## src/rtl/tetris_pkg.sv

```systemverilog
// Shared tetromino types and constants for the piece pipeline.
package tetris_pkg;

   localparam int unsigned piece_width_gp = 3;
   localparam logic [2:0]  piece_invalid_gp = 3'd7;

   typedef enum logic [2:0] {
      I = 3'd0,
      O = 3'd1,
      T = 3'd2,
      S = 3'd3,
      Z = 3'd4,
      J = 3'd5,
      L = 3'd6
   } piece_e;

endpackage

```

## src/rtl/piece_shift_queue.sv

```systemverilog
// Shift queue of piece IDs: entry 0 is the head, dequeue shifts toward the head,
// append lands at the tail. Slots at or above count are kept at zero.
module piece_shift_queue
   import tetris_pkg::*;
#(
   parameter int unsigned els_p = 4
) (
   input  logic                                      clk_i,
   input  logic                                      reset_i,
   input  logic                                      enq_i,
   input  logic                                      deq_i,
   input  logic [piece_width_gp-1:0]                 data_i,
   output logic [els_p-1:0][piece_width_gp-1:0]      entries_o,
   output logic [$clog2(els_p+1)-1:0]                count_o,
   output logic                                      valid_o
);

   localparam int unsigned cnt_w = $clog2(els_p + 1);

   logic [els_p-1:0][piece_width_gp-1:0] entries_n;
   logic [cnt_w-1:0]                     count_n;
   logic [cnt_w-1:0]                     tail_idx;

   // Next-state: shift on dequeue, then write the tail slot on enqueue.
   always_comb begin
      entries_n = entries_o;
      count_n   = count_o;
      tail_idx  = deq_i ? (count_o - cnt_w'(1)) : count_o;
      if (deq_i) begin
         for (int unsigned k = 0; k < els_p - 1; k++) begin
            entries_n[k] = entries_o[k+1];
         end
         entries_n[els_p-1] = '0;
      end
      if (enq_i) begin
         for (int unsigned k = 0; k < els_p; k++) begin
            if (cnt_w'(k) == tail_idx) begin
               entries_n[k] = data_i;
            end
         end
      end
      if (enq_i && !deq_i) begin
         count_n = count_o + cnt_w'(1);
      end else if (deq_i && !enq_i) begin
         count_n = count_o - cnt_w'(1);
      end
   end

   // Storage, count and registered valid flag.
   always_ff @(posedge clk_i) begin
      if (reset_i) begin
         entries_o <= '0;
         count_o   <= '0;
         valid_o   <= 1'b0;
      end else begin
         entries_o <= entries_n;
         count_o   <= count_n;
         valid_o   <= (count_n != '0);
      end
   end

endmodule

```

## src/rtl/piece_queue.sv

```systemverilog
// Piece queue: filters LFSR words into tetromino IDs and buffers upcoming pieces.
// Optional 7-bag mode is enabled by defining PIECE_QUEUE_BAG_EN.
module piece_queue
   import tetris_pkg::*;
#(
   parameter int unsigned width_p = 4,
   parameter int unsigned els_p   = 4
) (
   input  logic                                clk_i,
   input  logic                                reset_i,
   input  logic [width_p-1:0]                  random_i,
   output logic [piece_width_gp-1:0]           piece_o,
   output logic                                v_o,
   input  logic                                yumi_i,
   output logic [piece_width_gp*els_p-1:0]     preview_o,
   output logic [$clog2(els_p+1)-1:0]          count_o
);

   localparam int unsigned cnt_w = $clog2(els_p + 1);

   logic [piece_width_gp-1:0]                cand;
   logic [els_p-1:0][piece_width_gp-1:0]     entries;
   logic                                     deq;
   logic                                     room;
   logic                                     bag_ok;
   logic                                     accept;
   logic [6:0]                               cand_bit;

   assign cand     = random_i[piece_width_gp-1:0];
   assign cand_bit = 7'(7'd1 << cand);
   assign deq      = yumi_i && v_o;
   assign room     = (count_o < cnt_w'(els_p)) || deq;
   assign accept   = (cand != piece_invalid_gp) && room && bag_ok;

   // Upper LFSR bits carry no information for piece selection.
   generate
      if (width_p > piece_width_gp) begin : g_hi
         logic unused_hi;
         assign unused_hi = ^random_i[width_p-1:piece_width_gp];
      end
   endgenerate

`ifdef PIECE_QUEUE_BAG_EN
   logic [6:0] used_mask;
   logic [6:0] used_next;

   assign bag_ok    = ((used_mask & cand_bit) == 7'd0);
   assign used_next = used_mask | cand_bit;

   // Bag mask: mark each accepted ID, restart the bag once all seven are taken.
   always_ff @(posedge clk_i) begin
      if (reset_i) begin
         used_mask <= 7'd0;
      end else if (accept) begin
         used_mask <= (used_next == 7'h7f) ? 7'd0 : used_next;
      end
   end
`else
   logic unused_bit;
   assign bag_ok     = 1'b1;
   assign unused_bit = ^cand_bit;
`endif

   piece_shift_queue #(.els_p(els_p)) u_queue (
      .clk_i     (clk_i),
      .reset_i   (reset_i),
      .enq_i     (accept),
      .deq_i     (deq),
      .data_i    (cand),
      .entries_o (entries),
      .count_o   (count_o),
      .valid_o   (v_o)
   );

   assign piece_o   = entries[0];
   assign preview_o = entries;

`ifndef SYNTHESIS
   // Taking a piece from an empty queue is a consumer protocol error.
   always_ff @(posedge clk_i) begin
      if (!reset_i) begin
         assert (!(yumi_i && !v_o))
            else $warning("piece_queue: yumi_i asserted while queue empty, ignored");
      end
   end
`endif

endmodule
```

## config.mk

```make
export PLATFORM = ihp-sg13g2
export DESIGN_NAME = piece_queue
export DESIGN_NICKNAME = d
export VERILOG_FILES = /design/src/rtl/tetris_pkg.sv /design/src/rtl/piece_shift_queue.sv /design/src/rtl/piece_queue.sv
export SDC_FILE = /design/constraint.sdc
export NUM_CORES = 1
export LEC_CHECK = 0
export BUFFER_PORTS_ARGS = -buffer_cell sg13g2_buf_2
export CAP_MARGIN = 20
export CORE_MARGIN = 18
export CORE_UTILIZATION = 40
export CTS_CLUSTER_DIAMETER = 100
export DETAILED_ROUTE_END_ITERATION = 8
export PLACE_DENSITY_LB_ADDON = 0.25
export SLEW_MARGIN = 20
export SYNTH_ARGS = -nofsm -noshare
export SYNTH_HDL_FRONTEND = slang
export SYNTH_SLANG_ARGS = --single-unit
export TNS_END_PERCENT = 50
```

## constraint.sdc

```tcl
create_clock -name clk_i -period 2.9 [get_ports clk_i]
set_input_delay 0.435 -clock clk_i [delete_from_list [all_inputs] [get_ports clk_i]]
set_output_delay 0.435 -clock clk_i [all_outputs]
set_load 0.1 [all_outputs]
```

-- Word-level counts from Yosys, hierarchy flattened
Index checks and enable logic that the tools add are counted.
- muxes and demuxes: 9
- magnitude comparators: 1
- reduce and logical (&&, ||, !) cells: 9
- $add $sub $neg: 2
- equal/unequal tests: 4
- operators by type and width (kind ; count):
    two-way mux 12 bit ; 2
    two-way mux 3 bit ; 7
    == test 2 x 3 -> 1 bit (first input constant) ; 2
    logical AND 1 bit ; 4
    adder 3 x 1 -> 3 bit (second input constant) ; 1
    == test 1 x 3 -> 1 bit (first input constant) ; 1
    logical NOT 3 bit ; 1
    less-than comparator 3 bit (second input constant) ; 1
    != test 3 bit (second input constant) ; 1
    nonzero test 3 bit ; 1
    subtractor 3 x 1 -> 3 bit (second input constant) ; 1
    logical NOT 1 bit ; 2
    logical OR 1 bit ; 1
- input bits: 7
- flip-flop bits (word level): 16
- output and inout bits: 19
- logic and storage cells: 31

-- Depth between registers and ports, before layout
Gate-level depths: netlist of the first run.
- depth in word-level cells: 8
- mapped depth: 6
- depth with buffers taken out: 4

-- By module
From an unflattened synthesis of the first run, not the netlist that was laid out.
- cell total of the unflattened synthesis: 109
- area, all modules: 1790.7 um2
- modules (own cells, without submodules) (module ; times used ; cells an instance ; area each (um2) ; sequential area each (um2)):
    piece_shift_queue ; 1 ; 102 ; 1732.6 ; 783.8
    piece_queue ; 1 ; 7 ; 58.0 ; 0.0

-- Worst setup path after synthesis of the first run
OpenSTA, ideal clock, no wires.
- path kind: flip-flop to flip-flop
- start: register u_queue.valid_o
- end: register u_queue.entries_o[0] in the netlist's numbering
- data arrival time: 1.220 ns
- buffers on the path: 1
- data required time: 2.761 ns
- setup time: 0.139 ns
- stages on the path, launching flop included: 6
- slack: 1.542 ns
- period minus slack after synthesis: 1.358 ns
- cell sequence: dfrbpq_1 and2_1 buf_2 xnor2_1 nand3_1 a221oi_1
- longest elaborated chain between the ends: 5
- elaborated cells on any way between the ends: 8
- classes of those cells: mux: 4; reduce/logical: 4
- RTL lines (item ; RTL line ; text):
    start: declaration ; piece_shift_queue.sv:15 ; output logic valid_o
    start signal: assignment ; piece_shift_queue.sv:58 ; valid_o <= (count_n != '0);
    logical AND 1 bit (*) ; piece_queue.sv:31 ; assign deq = yumi_i && v_o;
    two-way mux 3 bit ; piece_shift_queue.sv:28 ; tail_idx = deq_i ? (count_o - cnt_w'(1)) : count_o;
    logical NOT 3 bit ; piece_shift_queue.sv:37 ; if (cnt_w'(k) == tail_idx) begin
    two-way mux 3 bit ; piece_shift_queue.sv:37 ;
    two-way mux 12 bit (*) ; piece_shift_queue.sv:35 ; if (enq_i) begin
    end signal: assignment ; piece_shift_queue.sv:56 ; entries_o <= entries_n;
    end: declaration ; piece_shift_queue.sv:13 ; output logic [els_p-1:0][piece_width_gp-1:0] entries_o,
Mark *: on every way between the ends. The rest lies on a longest branch, timed or not.
A chain may end at the register's enable or synchronous reset.

-- Worst setup path in the final report of the first run
- start: input yumi_i
- end: register u_queue.entries_o[4] in the netlist's numbering
- longest elaborated chain between the ends: 5
- elaborated cells on any way between the ends: 8
- classes of those cells: eq/ne: 1; mux: 4; reduce/logical: 3
- RTL lines (item ; RTL line ; text):
    start: declaration ; piece_queue.sv:14 ; input logic yumi_i,
    logical AND 1 bit (*) ; piece_queue.sv:31 ;
    two-way mux 3 bit ; piece_shift_queue.sv:28 ;
    == test 1 x 3 -> 1 bit ; piece_shift_queue.sv:37 ;
    two-way mux 3 bit ; piece_shift_queue.sv:37 ;
    two-way mux 12 bit (*) ; piece_shift_queue.sv:35 ;
Marked as above.

==> run_results.csv, run 1 <==
group,metric,value,unit
logic_synthesis,ys_ff_latch,16,
worst_setup_path,worstPathRequired,2.93,ns
global_route,groute.usage.overall,5.08,%
placement,place_hpwl,2730,microns
floorplanning,num_io_pins,26,
worst_setup_path,startpoint_type,"primary input",
routing,ant_nets,0,
cts,htree_levels,2,
floorplanning,tapCellCount,0,
worst_setup_path,crit_type,"in2reg",
timing,max_slew_margin,85.6,%
logic_synthesis,syn_avg_cell_area,15.6,sq um
global_route,grt_pass1_vias,903,
timing,min_period_over_period,46.0,%
worst_setup_path,slowest_delay,0.18,ns
timing,fmax,749,MHz
logic_synthesis,synth_cell_types,21,
cts,cts_buffers,5,
worst_setup_path,worst-path-buf-inv,4,
routing,drtIter0Drc,92,
layout,fin_area,2060,sq um
run_status,outcome,"complete, no violations",
timing,rsz0062_at_grt,"false",
cts,clk_pin_slew_worst_paths,0.04,ns
layout,nNetsFinal,161,
layout,diodes,0,
routing,firstDrtPassIters,4,
worst_setup_path,cp_slowest_cell,"buf_1",
logic_synthesis,synth_area,1710,sq um
timing,finalSetupViolCount,0,
timing,drv_fanout,0,
cts,hold_buffers,0,
timing,period_needed,1.33,ns
routing,wl_per_cell,22.5,microns
global_route,grt_max_degree,9,
placement,place_area,2020,sq um
layout,final_cell_mix,"buf_2, dfrbpq_1, tiehi",
routing,vias,904,
layout,fillers,263,
worst_setup_path,cp_top_family,"buffers and inverters",
layout,ff_latch_area,784,sq um
logic_synthesis,yosysTopAreaCellShare,45.8,%
worst_setup_path,arrival,1.37,ns
pwr,power_leakage,137,nW
routing,totalWireLength,3430,microns
floorplanning,die_w,101,microns
cts,cts_num_sinks,16,
timing,finalHoldViolations,0,
timing,worst_pin_slew,0.361,ns
floorplanning,core_area,4160,sq um
worst_setup_path,cp_cell_sequence,"buf_2 > and2_1 > buf_1 > buf_1 > buf_1 > o21ai_1 > a221oi_1",
timing,fin_skew,0.0116,ns
layout,area_growth_syn_to_layout,20.6,%
logic_synthesis,syn_inst,110,
pwr,p_per_area,370,nW/um^2
routing,drc_errors,0,
run,max-cap-violations,0,
pwr,finalPower,0.764,mW
logic_synthesis,ys_warn_count,1,
logic_synthesis,seq_area_frac_synth,45.8,%
layout,drive_above_1_share,19.1,%
floorplanning,dieHeight,101,microns
logic_synthesis,synth_area_leaders,"dfrbpq_1, a221oi_1, nand2b_1",
cts,cts_buffer_depth,2,
routing,routed_via_density,5.95,
timing,slew_violations,0,
worst_setup_path,end_kind,"flip-flop",
logic_synthesis,synth_largest_area_cell,"dfrbpq_1",
worst_setup_path,critPathMaxFanout,8,
floorplanning,start_util,41.1,%
pwr,ir_drop,3.13,mV
layout,mostFrequentLayoutCell,"buf_2",
cts,cts_setup_buffers,0,
hold_path,hold_class,"reg2reg",
global_route,antenna_found_initial,0,
cts,cts_root_buf,"buf_2",
placement,portBuffers,24,
layout,multi_input_area,809,sq um
cts,cts_tree,"done",
worst_setup_path,path_common_cell,"buf_1",
floorplanning,die_area,10300,sq um
global_route,grt_pass1_wl,5650,microns
timing,setup-tns-final,0,ns
placement,gp_congestion,0.508,
cts,cts_resized,0,
global_route,overflow,0,
cts,clkLatencyLatePin,0.19,ns
floorplanning,rows,17,
==> final cells by class <==
| type | count | area share, % |
|---|---|---|
| clock buffers | 5 | 2.20 |
| tie cells | 16 | 5.63 |
| inverters | 6 | 1.58 |
| multi-input cells | 77 | 39.2 |
| flip-flops and latches | 16 | 38.0 |
| repair buffers | 32 | 13.4 |
==> tightest hold or removal path: cells and delay by family (launching register included) <==
kind	cells	cell delay, ns
DFF	1	0.20
and+or+nand+nor	1	0.08
AOI/OAI and AO/OA	1	0.07
==> cells in the mapped netlist <==
cell,number
dfrbpq_1,16
nand2b_1,11
a221oi_1,9
o21ai_1,8
buf_1,7
nand2_1,7
a21oi_1,6
inv_1,6
nand3_1,5
nor2_1,5
a21o_1,4
and3_1,4
nand4_1,4
and2_1,3
buf_2,3
mux2_1,3
nor3_1,3
nand3b_1,2
xnor2_1,2
a22oi_1,1
tiehi,1
==> final timing paths <==
kind | from | to | slack (ns) | depth (start not counted)
min reg2reg | u_queue.entries_o[9] | u_queue.entries_o[9] | 0.38 | 2
max reg2reg | u_queue.valid_o | u_queue.entries_o[4] | 1.63 | 6
min | u_queue.entries_o[9] | u_queue.entries_o[9] | 0.38 | 2
max | yumi_i | u_queue.entries_o[4] | 1.57 | 7
==> layer usage <==
metal | global-route usage [%] | vias to the layer above | wire length, microns
Metal4 | 0.141 | 0 | 109
Metal3 | 7.78 | 21 | 1530
Metal5 | 0 | - | 0
Metal1 | - | 474 | -
Metal2 | 13.2 | 409 | 1790
==> kinds of logic (layout without fill, tap and decap cells) <==
group	count (synthesis)	after routing	share of synthesized area [%]
xor gates and xnor gates	2	2	1.70
other	1	16	0.424
buffers and inverters	16	43	6.47
DFF	16	16	45.8
and+or+nand+nor	44	44	23.8
AOI/OAI and AO/OA	28	28	18.7
muxes	3	3	3.18
==> state kept, by name, summed over array words and instances, names as in the netlist <==
signal             cells
u_queue.entries_o     12
u_queue.count_o        3
u_queue.valid_o        1
==> where the power goes <==
group | switching, mW | internal [mW] | total (mW)
clock network | 0.0477 | 0.0341 | 0.0819
registers | 0.0189 | 0.347 | 0.366
logic | 0.243 | 0.0728 | 0.316
==> metrics by stage <==
| stage | worst slack (ns) | instances | utilization (%) | hold WS (ns) |
|---|---|---|---|---|
| floorplan | 1.54 | 125 | - | 0.543 |
| global placement | 1.40 | 147 | 48.5 | 0.357 |
| detailed placement | 1.38 | 147 | 48.5 | 0.360 |
| CTS | 1.57 | 152 | 49.5 | 0.378 |
| global route | 1.49 | 152 | 49.5 | 0.397 |
| finish | 1.57 | 152 | 49.5 | 0.378 |
(Power assumes the default switching activity.)
==> run 2, diff against run 1 <==
==> constraint.sdc (replaced) <==
create_clock -name clk_i -period 1.21 [get_ports clk_i]
set_input_delay 0.1815 -clock clk_i [delete_from_list [all_inputs] [get_ports clk_i]]
set_output_delay 0.1815 -clock clk_i [all_outputs]
set_load 0.1 [all_outputs]
==> run_results.csv, run 2 (same netlist as run 1, synthesis figures left out) <==
group,metric,value,unit
global_route,groute.usage.overall,5.26,%
timing,finalHoldViolations,0,
cts,cts_num_sinks,16,
cts,htree_levels,2,
layout,area_growth_syn_to_layout,22.7,%
timing,period_needed,1.08,ns
placement,portBuffers,24,
timing,setup-tns-final,0,ns
layout,fillers,256,
timing,worst_pin_slew,0.268,ns
worst_setup_path,reg2reg_from,"u_queue.valid_o",
hold_path,hold_class,"in2reg",
timing,drv_fanout,0,
routing,wl_per_cell,22.8,microns
placement,place_area,2040,sq um
routing,drtIter0Drc,92,
routing,totalWireLength,3560,microns
cts,cts_tree,"done",
pwr,switchingPower,0.755,mW
run_status,outcome,"complete, no violations",
pwr,pwr-share-clk,12.2,%
floorplanning,core_area,4160,sq um
timing,fmax,929,MHz
cts,cts_setup_buffers,0,
global_route,grt_pass1_vias,905,
worst_setup_path,end_kind,"flip-flop",
cts,hold_buffers,0,
floorplanning,rows,17,
pwr,power_leakage,136,nW
timing,max_slew_margin,89.3,%
pwr,ir_drop,5.83,mV
pwr,p_per_area,890,nW/um^2
global_route,grt_pass1_wl,5870,microns
timing,min_period_over_period,88.9,%
routing,drc_errors,0,
worst_setup_path,critPathMaxFanout,8,
layout,mostFrequentLayoutCell,"buf_2",
cts,cts_buffer_depth,2,
routing,vias,922,
floorplanning,dieHeight,101,microns
global_route,grt_max_degree,9,
worst_setup_path,worstSetupStartpoint,"u_queue.valid_o",
floorplanning,die_area,10300,sq um
floorplanning,num_io_pins,26,
global_route,antenna_found_initial,0,
routing,firstDrtPassIters,4,
routing,ant_nets,0,
cts,clkLatencyLatePin,0.19,ns
timing,slew_violations,0,
pwr,netSwitchingFraction,40.4,%
run,max-cap-violations,0,
layout,largest_reg_flops,12,
worst_setup_path,arrival,1.12,ns
timing,fin_skew,0.0107,ns
layout,diodes,0,
layout,nNetsFinal,163,
floorplanning,tapCellCount,0,
layout,fin_area,2100,sq um
cts,cts_buffers,5,
placement,gp_congestion,0.498,
timing,rsz0062_at_grt,"false",
layout,reg_top3,"u_queue.entries_o: 12 flops, u_queue.count_o: 3 flops, u_queue.valid_o: 1 flops",
pwr,p_seq_share,47.4,%
cts,cts_root_buf,"buf_2",
layout,drive_above_1_share,21.2,%
worst_setup_path,crit_type,"reg2reg",
worst_setup_path,worstPathRequired,1.25,ns
layout,top_register,"u_queue.entries_o",
global_route,overflow,0,
placement,place_hpwl,2810,microns
timing,finalSetupViolCount,0,
worst_setup_path,startpoint_type,"flip-flop",
cts,clk_pin_slew_worst_paths,0.06,ns
pwr,p_comb_share,40.4,%
pwr,power.internal,1.11,mW
hold_path,hold_start,"reset_i",
routing,routed_via_density,5.91,
floorplanning,die_w,101,microns
layout,final_cell_mix,"buf_2, tiehi, dfrbpq_1",
floorplanning,start_util,41.1,%
[run 2: layout make-up]
cell class              instances  area (sq um)  share of cell area [%]
tie cells                      16           116                    5.53
clock buffers                   7          59.9                    2.85
inverters                       6          32.7                    1.56
repair buffers                 34           294                    14.0
multi-input cells              77           809                    38.5
flip-flops and latches         16           787                    37.5
[run 2: through the flow]
| stage | util [%] | instances | worst slack [ns] | power (mW) | hold WS, ns |
|---|---|---|---|---|---|
| floorplan | - | 125 | -0.0575 | 1.50 | 0.290 |
| global placement | 48.9 | 149 | 0.103 | 1.64 | 0.347 |
| detailed placement | 48.9 | 149 | 0.0684 | 1.65 | 0.350 |
| CTS | 50.4 | 156 | 0.0932 | 1.88 | 0.151 |
| global route | 50.4 | 156 | 0.0438 | 1.96 | 0.140 |
| finish | 50.4 | 156 | 0.134 | 1.87 | 0.156 |
[run 2: worst paths after layout]
kind	end	slack (ns)	depth (start not counted)
min	u_queue.count_o[2]	0.16	2
max	u_queue.entries_o[4]	0.13	5
min reg2reg	u_queue.entries_o[9]	0.38	2
max reg2reg	u_queue.entries_o[4]	0.13	5
[run 2: critical path: stages, from the launching register on]
cell and delay [ns]:
dfrbpq_2 0.21, and2_1 0.17, buf_2 0.16, buf_1 0.14, o21ai_1 0.09, a221oi_1 0.15
[run 2: routing by layer]
| metal | wire length, microns | vias to the layer above | track usage (%) |
|---|---|---|---|
| Metal1 | - | 477 | - |
| Metal2 | 1910 | 418 | 14.8 |
| Metal3 | 1520 | 27 | 7.30 |
| Metal4 | 128 | 0 | 0 |
| Metal5 | 0 | - | 0 |
[run 2: power groups by stage]
stage               logic (mW)  registers (mW)  clock network (mW)
floorplan                0.324            1.18                   0
global placement         0.747           0.893                   0
detailed placement       0.753           0.897                   0
CTS                      0.756           0.886               0.233
global route             0.801           0.895               0.260
finish                   0.755           0.885               0.228
[run 2: what timing repair did]
| action | 4_1_cts | 5_1_grt |
|---|---|---|
| hold endpoints to repair | 0 | 0 |
| gates resized for setup | 0 | 1 |
| endpoints found under the setup margin | 0 | 2 |
==> run 3, diff against run 2 <==
--- a/config.mk
+++ b/config.mk
@@ -9,9 +9,11 @@
 export CAP_MARGIN = 20
 export CORE_MARGIN = 18
 export CORE_UTILIZATION = 40
+export CTS_BUF_LIST = sg13g2_buf_8
 export CTS_CLUSTER_DIAMETER = 100
 export DETAILED_ROUTE_END_ITERATION = 8
 export PLACE_DENSITY_LB_ADDON = 0.25
+export RECOVER_POWER = 50
 export SLEW_MARGIN = 20
 export SYNTH_ARGS = -nofsm -noshare
 export SYNTH_HDL_FRONTEND = slang
==> run_results.csv, run 3 (same netlist as run 1, synthesis figures left out) <==
group,metric,value,unit
run_status,outcome,"complete, no violations",
pwr,power_leakage,134,nW
worst_setup_path,end_kind,"flip-flop",
routing,totalWireLength,3480,microns
layout,largest_reg_flops,12,
cts,cts_setup_buffers,0,
placement,gp_congestion,0.498,
timing,max_slew_margin,82.9,%
routing,wl_metal3,1480,microns
global_route,grt_max_degree,9,
timing,period_needed,1.05,ns
timing,min_period_over_period,87.2,%
routing,metal4_length,152,microns
timing,worst_pin_slew,0.428,ns
routing,routed_via_density,5.87,
cts,cts_resized,0,
placement,portBuffers,24,
pwr,finalPower,2.08,mW
routing,vias,916,
floorplanning,die_w,101,microns
floorplanning,tapCellCount,0,
worst_setup_path,crit_type,"reg2reg",
global_route,overflow,0,
run,max-cap-violations,0,
global_route,grt_pass1_wl,5890,microns
cts,clk_pin_slew_worst_paths,0.03,ns
worst_setup_path,reg2reg_from,"u_queue.valid_o",
pwr,ir_drop,10.1,mV
layout,mostFrequentLayoutCell,"buf_1",
floorplanning,start_util,41.1,%
cts,cts_buffers,5,
timing,finalSetupViolCount,0,
floorplanning,num_io_pins,26,
timing,fin_skew,0.00280,ns
hold_path,hold_class,"in2reg",
cts,hold_buffers,0,
routing,wl_metal2,1850,microns
worst_setup_path,worstSetupStartpoint,"u_queue.valid_o",
routing,drc_errors,0,
timing,rsz0062_at_grt,"false",
worst_setup_path,worstPathRequired,1.20,ns
floorplanning,core_area,4160,sq um
worst_setup_path,startpoint_type,"flip-flop",
worst_setup_path,arrival,1.05,ns
global_route,groute.usage.overall,5.34,%
cts,cts_root_buf,"buf_8",
layout,area_growth_syn_to_layout,24.9,%
layout,nNetsFinal,163,
cts,clkLatencyLatePin,0.14,ns
timing,finalHoldViolations,0,
layout,drive_above_1_share,10.3,%
worst_setup_path,critPathMaxFanout,8,
placement,place_hpwl,2810,microns
routing,firstDrtPassIters,4,
cts,cts_num_sinks,16,
routing,wl_per_cell,22.3,microns
layout,fillers,257,
worst_setup_path,timing.rr.end,"u_queue.entries_o[4]",
timing,slew_violations,0,
cts,cts_tree,"done",
layout,reg_top3,"u_queue.entries_o: 12 flops, u_queue.count_o: 3 flops, u_queue.valid_o: 1 flops",
pwr,p_per_area,975,nW/um^2
floorplanning,rows,17,
worst_setup_path,r2r_setup_slack,0.16,ns
global_route,grt_pass1_vias,921,
timing,drv_fanout,0,
timing,fmax,948,MHz
floorplanning,dieHeight,101,microns
global_route,antenna_found_initial,0,
cts,htree_levels,2,
timing,fin_hold_ws,0.201,ns
layout,final_cell_mix,"buf_1, tiehi, dfrbpq_1",
cts,cts_buffer_depth,2,
routing,ant_nets,0,
layout,diodes,0,
worst_setup_path,r2r_cells,5,
routing,drtIter0Drc,77,
floorplanning,die_area,10300,sq um
layout,top_register,"u_queue.entries_o",
worst_setup_path,crit_end,"u_queue.entries_o[4]",
[run 3: through the flow]
step	TNS [ns]	std cells	setup slack (ns)	cell area, sq um	utilization, %
after floorplan	-0.172	125	-0.0575	1820	-
after global placement	0	149	0.103	2040	48.9
after detailed placement	0	149	0.0684	2040	48.9
after CTS	0	156	0.112	2170	52.0
after global routing	0	156	0.0575	2140	51.3
final	0	156	0.155	2140	51.3
[run 3: report_power, final]
group | total, mW | internal (mW) | switching [mW]
registers | 0.888 | 0.839 | 0.0493
clock network | 0.464 | 0.309 | 0.156
logic | 0.731 | 0.157 | 0.574
[run 3: layout make-up]
type                    count  area [sq um]  area share [%]
clock inverters             2          10.9           0.509
flip-flops and latches     16           787            36.8
inverters                   6          32.7            1.53
tie cells                  16           116            5.43
clock buffers               5           118            5.52
multi-input cells          77           809            37.9
repair buffers             34           263            12.3
[run 3: per-layer routing]
layer / track usage, % / up-vias / share of wire (%)
Metal1: - / 483 / -
Metal2: 15.0 / 406 / 53
Metal3: 7.43 / 27 / 43
Metal4: 0 / 0 / 4.4
Metal5: 0 / - / 0
[run 3: worst min-delay path by stage]
stage	to	cells past startpoint	start
after floorplan	u_queue.entries_o[6]	2	random_i[0]
after detailed placement	u_queue.count_o[2]	2	reset_i
after global placement	u_queue.count_o[2]	2	reset_i
after CTS	u_queue.count_o[0]	2	reset_i
after global routing	u_queue.count_o[0]	2	reset_i
final	u_queue.count_o[2]	2	reset_i
[run 3: critical path, stage by stage (launching register included)]
cell	delay, ns
dfrbpq_2	0.20
and2_1	0.17
buf_2	0.16
buf_1	0.14
o21ai_1	0.09
a221oi_1	0.15
